### src/rtl/access_enable_reader_pkg.sv
// rtl/access_enable_reader_pkg.sv - shared state encoding and widths for access_enable_reader
package access_enable_reader_package;

  // Occupancy counts 0..2 buffered entries
  localparam int OCC_W = 2;

  // EMPTY: nothing buffered, ONE: main valid, TWO: main and skid valid
  typedef enum logic [1:0] {
    EMPTY = 2'd0,
    ONE   = 2'd1,
    TWO   = 2'd2
  } state_t;

endpackage

### src/rtl/access_enable_reader.sv
// rtl/access_enable_reader.sv - drains a read-enable source into a valid/ready stream via main+skid registers
module access_enable_reader
  import access_enable_reader_package::*;
#(
  parameter int WIDTH = 8
) (
  input  logic             clock,
  input  logic             reset,
  output logic             upstream_read_enable,
  input  logic [WIDTH-1:0] upstream_read_data,
  input  logic             upstream_empty,
  output logic             downstream_valid,
  input  logic             downstream_ready,
  output logic [WIDTH-1:0] downstream_data,
  output logic [OCC_W-1:0] occupancy
);

  state_t           state_q, state_d;
  logic [WIDTH-1:0] main_q, main_d;
  logic [WIDTH-1:0] skid_q, skid_d;
  logic             pop;
  logic             take;

  // Pop decision uses only registered state, so downstream_ready never reaches the upstream enable;
  // held low during reset so nothing is popped into a register that is being cleared
  always_comb begin
    pop                  = !reset && !upstream_empty && (state_q != TWO);
    take                 = downstream_valid && downstream_ready;
    upstream_read_enable = pop;
    downstream_valid     = (state_q != EMPTY);
    downstream_data      = main_q;
    case (state_q)
      ONE:     occupancy = 2'd1;
      TWO:     occupancy = 2'd2;
      default: occupancy = 2'd0;
    endcase
  end

  // Next-state and data steering; skid is only written when an entry arrives while main is stalled
  always_comb begin
    state_d = state_q;
    main_d  = main_q;
    skid_d  = skid_q;
    case (state_q)
      EMPTY: begin
        if (pop) begin
          state_d = ONE;
          main_d  = upstream_read_data;
        end
      end
      ONE: begin
        if (pop && take) begin
          main_d = upstream_read_data;
        end else if (pop) begin
          state_d = TWO;
          skid_d  = upstream_read_data;
        end else if (take) begin
          state_d = EMPTY;
        end
      end
      TWO: begin
        if (take) begin
          state_d = ONE;
          main_d  = skid_q;
        end
      end
      default: begin
        state_d = EMPTY;
      end
    endcase
  end

  // State and data registers, cleared asynchronously
  always_ff @(posedge clock or posedge reset) begin
    if (reset) begin
      state_q <= EMPTY;
      main_q  <= '0;
      skid_q  <= '0;
    end else begin
      state_q <= state_d;
      main_q  <= main_d;
      skid_q  <= skid_d;
    end
  end

endmodule

### config.mk
export PLATFORM = asap7
export DESIGN_NAME = access_enable_reader
export DESIGN_NICKNAME = d
export VERILOG_FILES = /design/src/rtl/access_enable_reader_pkg.sv /design/src/rtl/access_enable_reader.sv
export SDC_FILE = /design/constraint.sdc
export NUM_CORES = 1
export LEC_CHECK = 0
export BUFFER_PORTS_ARGS = -buffer_cell BUFx2_ASAP7_75t_R
export CORE_AREA = 0.5 0.5 6.1 7.7
export CORNER = BC
export CTS_BUF_LIST = BUFx4_ASAP7_75t_R BUFx8_ASAP7_75t_R
export CTS_CLUSTER_SIZE = 25
export DETAILED_ROUTE_END_ITERATION = 12
export DIE_AREA = 0 0 6.6 8.2
export GPL_TIMING_DRIVEN = 0
export SYNTH_ARGS = -nofsm -noshare
export SYNTH_HDL_FRONTEND = slang
export SYNTH_SLANG_ARGS = --single-unit
### constraint.sdc
# times in ps, capacitances in fF
create_clock -name clock -period 220 [get_ports clock]
set_input_delay 33 -clock clock [delete_from_list [all_inputs] [get_ports clock]]
set_output_delay 33 -clock clock [all_outputs]
set_load 2 [all_outputs]
==> summary.md <==
| Metric | Value |
|---|---|
| Outcome | `completed` |
| Top delay family on crit path | `buffers and inverters` |
| All-Layer GR Usage | `roughly 6.7%` |
| Iteration count of the initial detailed-routing pass | `2` |
| CTS Buf Count | `3` |
| Crit path launch | `state_q[0]` |
| Most frequent cells in the layout | `BUFx2, INVx1, DFFASRHQNx1, TIEHIx1, NAND2x1` |
| Routability Congestion | `between 0.4 and 0.5` |
| Final Cycle Share | `between 90% and 100%` |
| Routed wire per std cell | `1.29 um` |
| Worst slack, placed | `roughly 40 ps` |
| CP max FO | `10` |
| Final core occ | `around half` |
| Vias in the first global route | `1106` |
| Hold path depth | `2` |
| Mapped Cells | `111` |
| I/O pins | `24` |
| Post-cts repair resize count | `0` |
| TNS Setup | `0 ps` |
| Post-layout nets | `170` |
| Sequential share of the synthesized area | `between 40% and 50%` |
| Leakage power | `10.2 nW` |
| DP Cell Count | `~200` |
| R2R cell count | `6` |
| TritonCTS clock tree | `done` |
| Die area | `between 50 and 60 um^2` |
| Area Growth Syn to Fin | `30.6%` |
| DR WL M4 | `around 17 um` |
| Die Y | `between 8 and 9 um` |
| Final Critical Period | `215 ps` |
| Synth area leaders | `DFFASRHQNx1, NAND2x1, AO21x1, INVx1, AND4x1` |
| Peak supply drop | `7.47 mV` |
| Yosys top cell by area | `DFFASRHQNx1` |
| WHS | `between 2 and 2.5 ps` |
| Post-route ant nets | `0` |
| Worst rel slew slack | `64.6%` |
| R2R setup slack | `between 40 and 50 ps` |
| Clk slew on worst S/H paths | `about 16 ps` |
| Layout Cells excl Fill | `between 200 and 250` |
| Setup ws final | `just under 5 ps` |
| Vias/cell | `5.40` |
| Max Cap Violations | `0` |
| Worst-path cell with the longest stage delay | `DFFASRHQNx1` |
| Count of final setup violators | `0` |
| CP Buf/Inv Count | `3` |
| Wl on M2 | `between 100 and 150 um` |
| Cell row count | `26` |
| Hold Path Class | `input port to flop` |
| Commonest non-fill, non-tap cell in the layout | `BUFx2` |
| Asr flop ratio synth | `100%` |
| # H-tree levels | `1` |
| Core region area | `38.7 um^2` |
| First-pass GRT wire length | `~460 um` |
| FF-to-FF Start | `state_q[0]` |
| Yosys reg bits | `18` |
| Clk_skew | `between 1 and 1.5 ps` |
| Die width | `approximately 6.6 um` |
| Crit path top cell by count | `BUFx2` |
| Share of cells above drive strength 1 | `between 30% and 40%` |
| Finished Cell Area | `19.6 um^2` |
| DP HPWL | `approximately 200 um` |
| Synth top area share | `roughly 45%` |
| Worst skew pair latency | `about 38 ps` |
| Crit Path Class | `flop to primary output` |
| CTS max path bufs | `2` |
| Max-slew violations | `0` |
| Worst-Margin Slew | `113 ps` |
| Residual DRC count | `0` |
| Starting Density | `38.9%` |
| Yosys cell types | `21` |
| Hold worst-path end | `state_q[1]` |
| Vias post-DR | `1128` |
| M3 WL | `around 140 um` |
| CTS Root Cell | `BUFx4` |
| Crit path largest cell delay | `slightly above 50 ps` |
| Hold path start | `downstream_ready` |
| Port Buffer Count | `23` |
| Worst Path Arrival | `approximately 180 ps` |
| DRT iter0 DRCs | `12` |
| R2R Path End | `skid_q[7]` |
| Pwr Density | `around 23000 nW/um^2` |
| Critical Path, Cell by Cell | `BUFx6f > NAND2x1 > BUFx2 > AND2x2 > BUFx2` |
| Placed Area | `19.0 um^2` |
| Hold Buf Count CTS | `0` |
| CP Capture Type | `primary output` |
| Worst Path Required | `~190 ps` |
| Power Total | `roughly 0.46 mW` |
| Diodes inserted | `0` |
| Largest net degree at the start of global routing | `19` |
| Endpoints failing hold | `0` |
| CP Launch Type | `flop` |
| Yosys warns | `1` |
| Total wire length | `~270 um` |
| Syn avg cell area | `roughly 0.14 um^2` |
| F_max | `around 4.6 GHz` |
| GRT overflow | `0` |
| Synthesized cell area | `15.0 um^2` |
| CTS sink count | `18` |
| Ys flop type | `DFFASRHQNx1` |
## synth_stat cells (2+ instances only)
library cell and count:
AO21x1 10, AO21x2 8, AND4x1 8, OA21x2 8, INVx1 20, AND2x2 2
NAND2x1 11, BUFx2 3, DFFASRHQNx1 18, BUFx6f 4, OR3x1 2, AND3x1 8
## logic make-up after synthesis
logic type             share of synthesized area (%)
AO/OA/AOI/OAI                                   18.2
AND/OR/NAND/NOR                                 22.8
flip-flops                                      45.4
buffers and inverters                           13.3
other                                          0.291
## worst max-delay path by stage
stage | end | slack, ps | cells past startpoint
2_1_floorplan | skid_q[7] | 54 | 6
3_3_place_gp | upstream_read_enable | 41 | 6
3_5_place_dp | upstream_read_enable | 40 | 6
4_1_cts | upstream_read_enable | 3 | 5
5_1_grt | upstream_read_enable | -0.5 | 5
6_report | upstream_read_enable | 5 | 5
## state kept, by name, summed over array words and instances, names as in the netlist
register,cells
downstream_data,8
skid_q,8
state_q,2
## power by group
part           internal (mW)  switching (mW)  total [mW]
Sequential             0.166          0.0207       0.186
Combinational         0.0979          0.0807       0.179
Clock                 0.0531          0.0405      0.0936
Total                  0.317           0.142       0.458
## metal layers
layer,vias to the layer above,global-route usage (%),part of all wire [%]
M6,0,0,0
M5,0,2.72,4.5
M7,-,0,0
M2,613,14.9,38
M4,18,1.50,6.3
M1,436,-,-
M3,61,13.4,51
## final cells by class
class / instances / area [um^2]
Fill cell: 215 / 19.0
Sequential cell: 18 / 6.82
Multi-Input combinational cell: 63 / 6.17
Timing Repair Buffer: 25 / 1.85
Tap cell: 52 / 1.52
Buffer: 8 / 1.06
Inverter: 21 / 0.933
Tie cell: 18 / 0.787
Clock buffer: 4 / 0.481
## what timing repair did
item                                    in CTS  in global routing
setup buffers                                1                  1
gates cloned                                 0                  0
endpoints found under the setup margin       1                  1
Note: power is estimated with default switching activity, not from simulation.
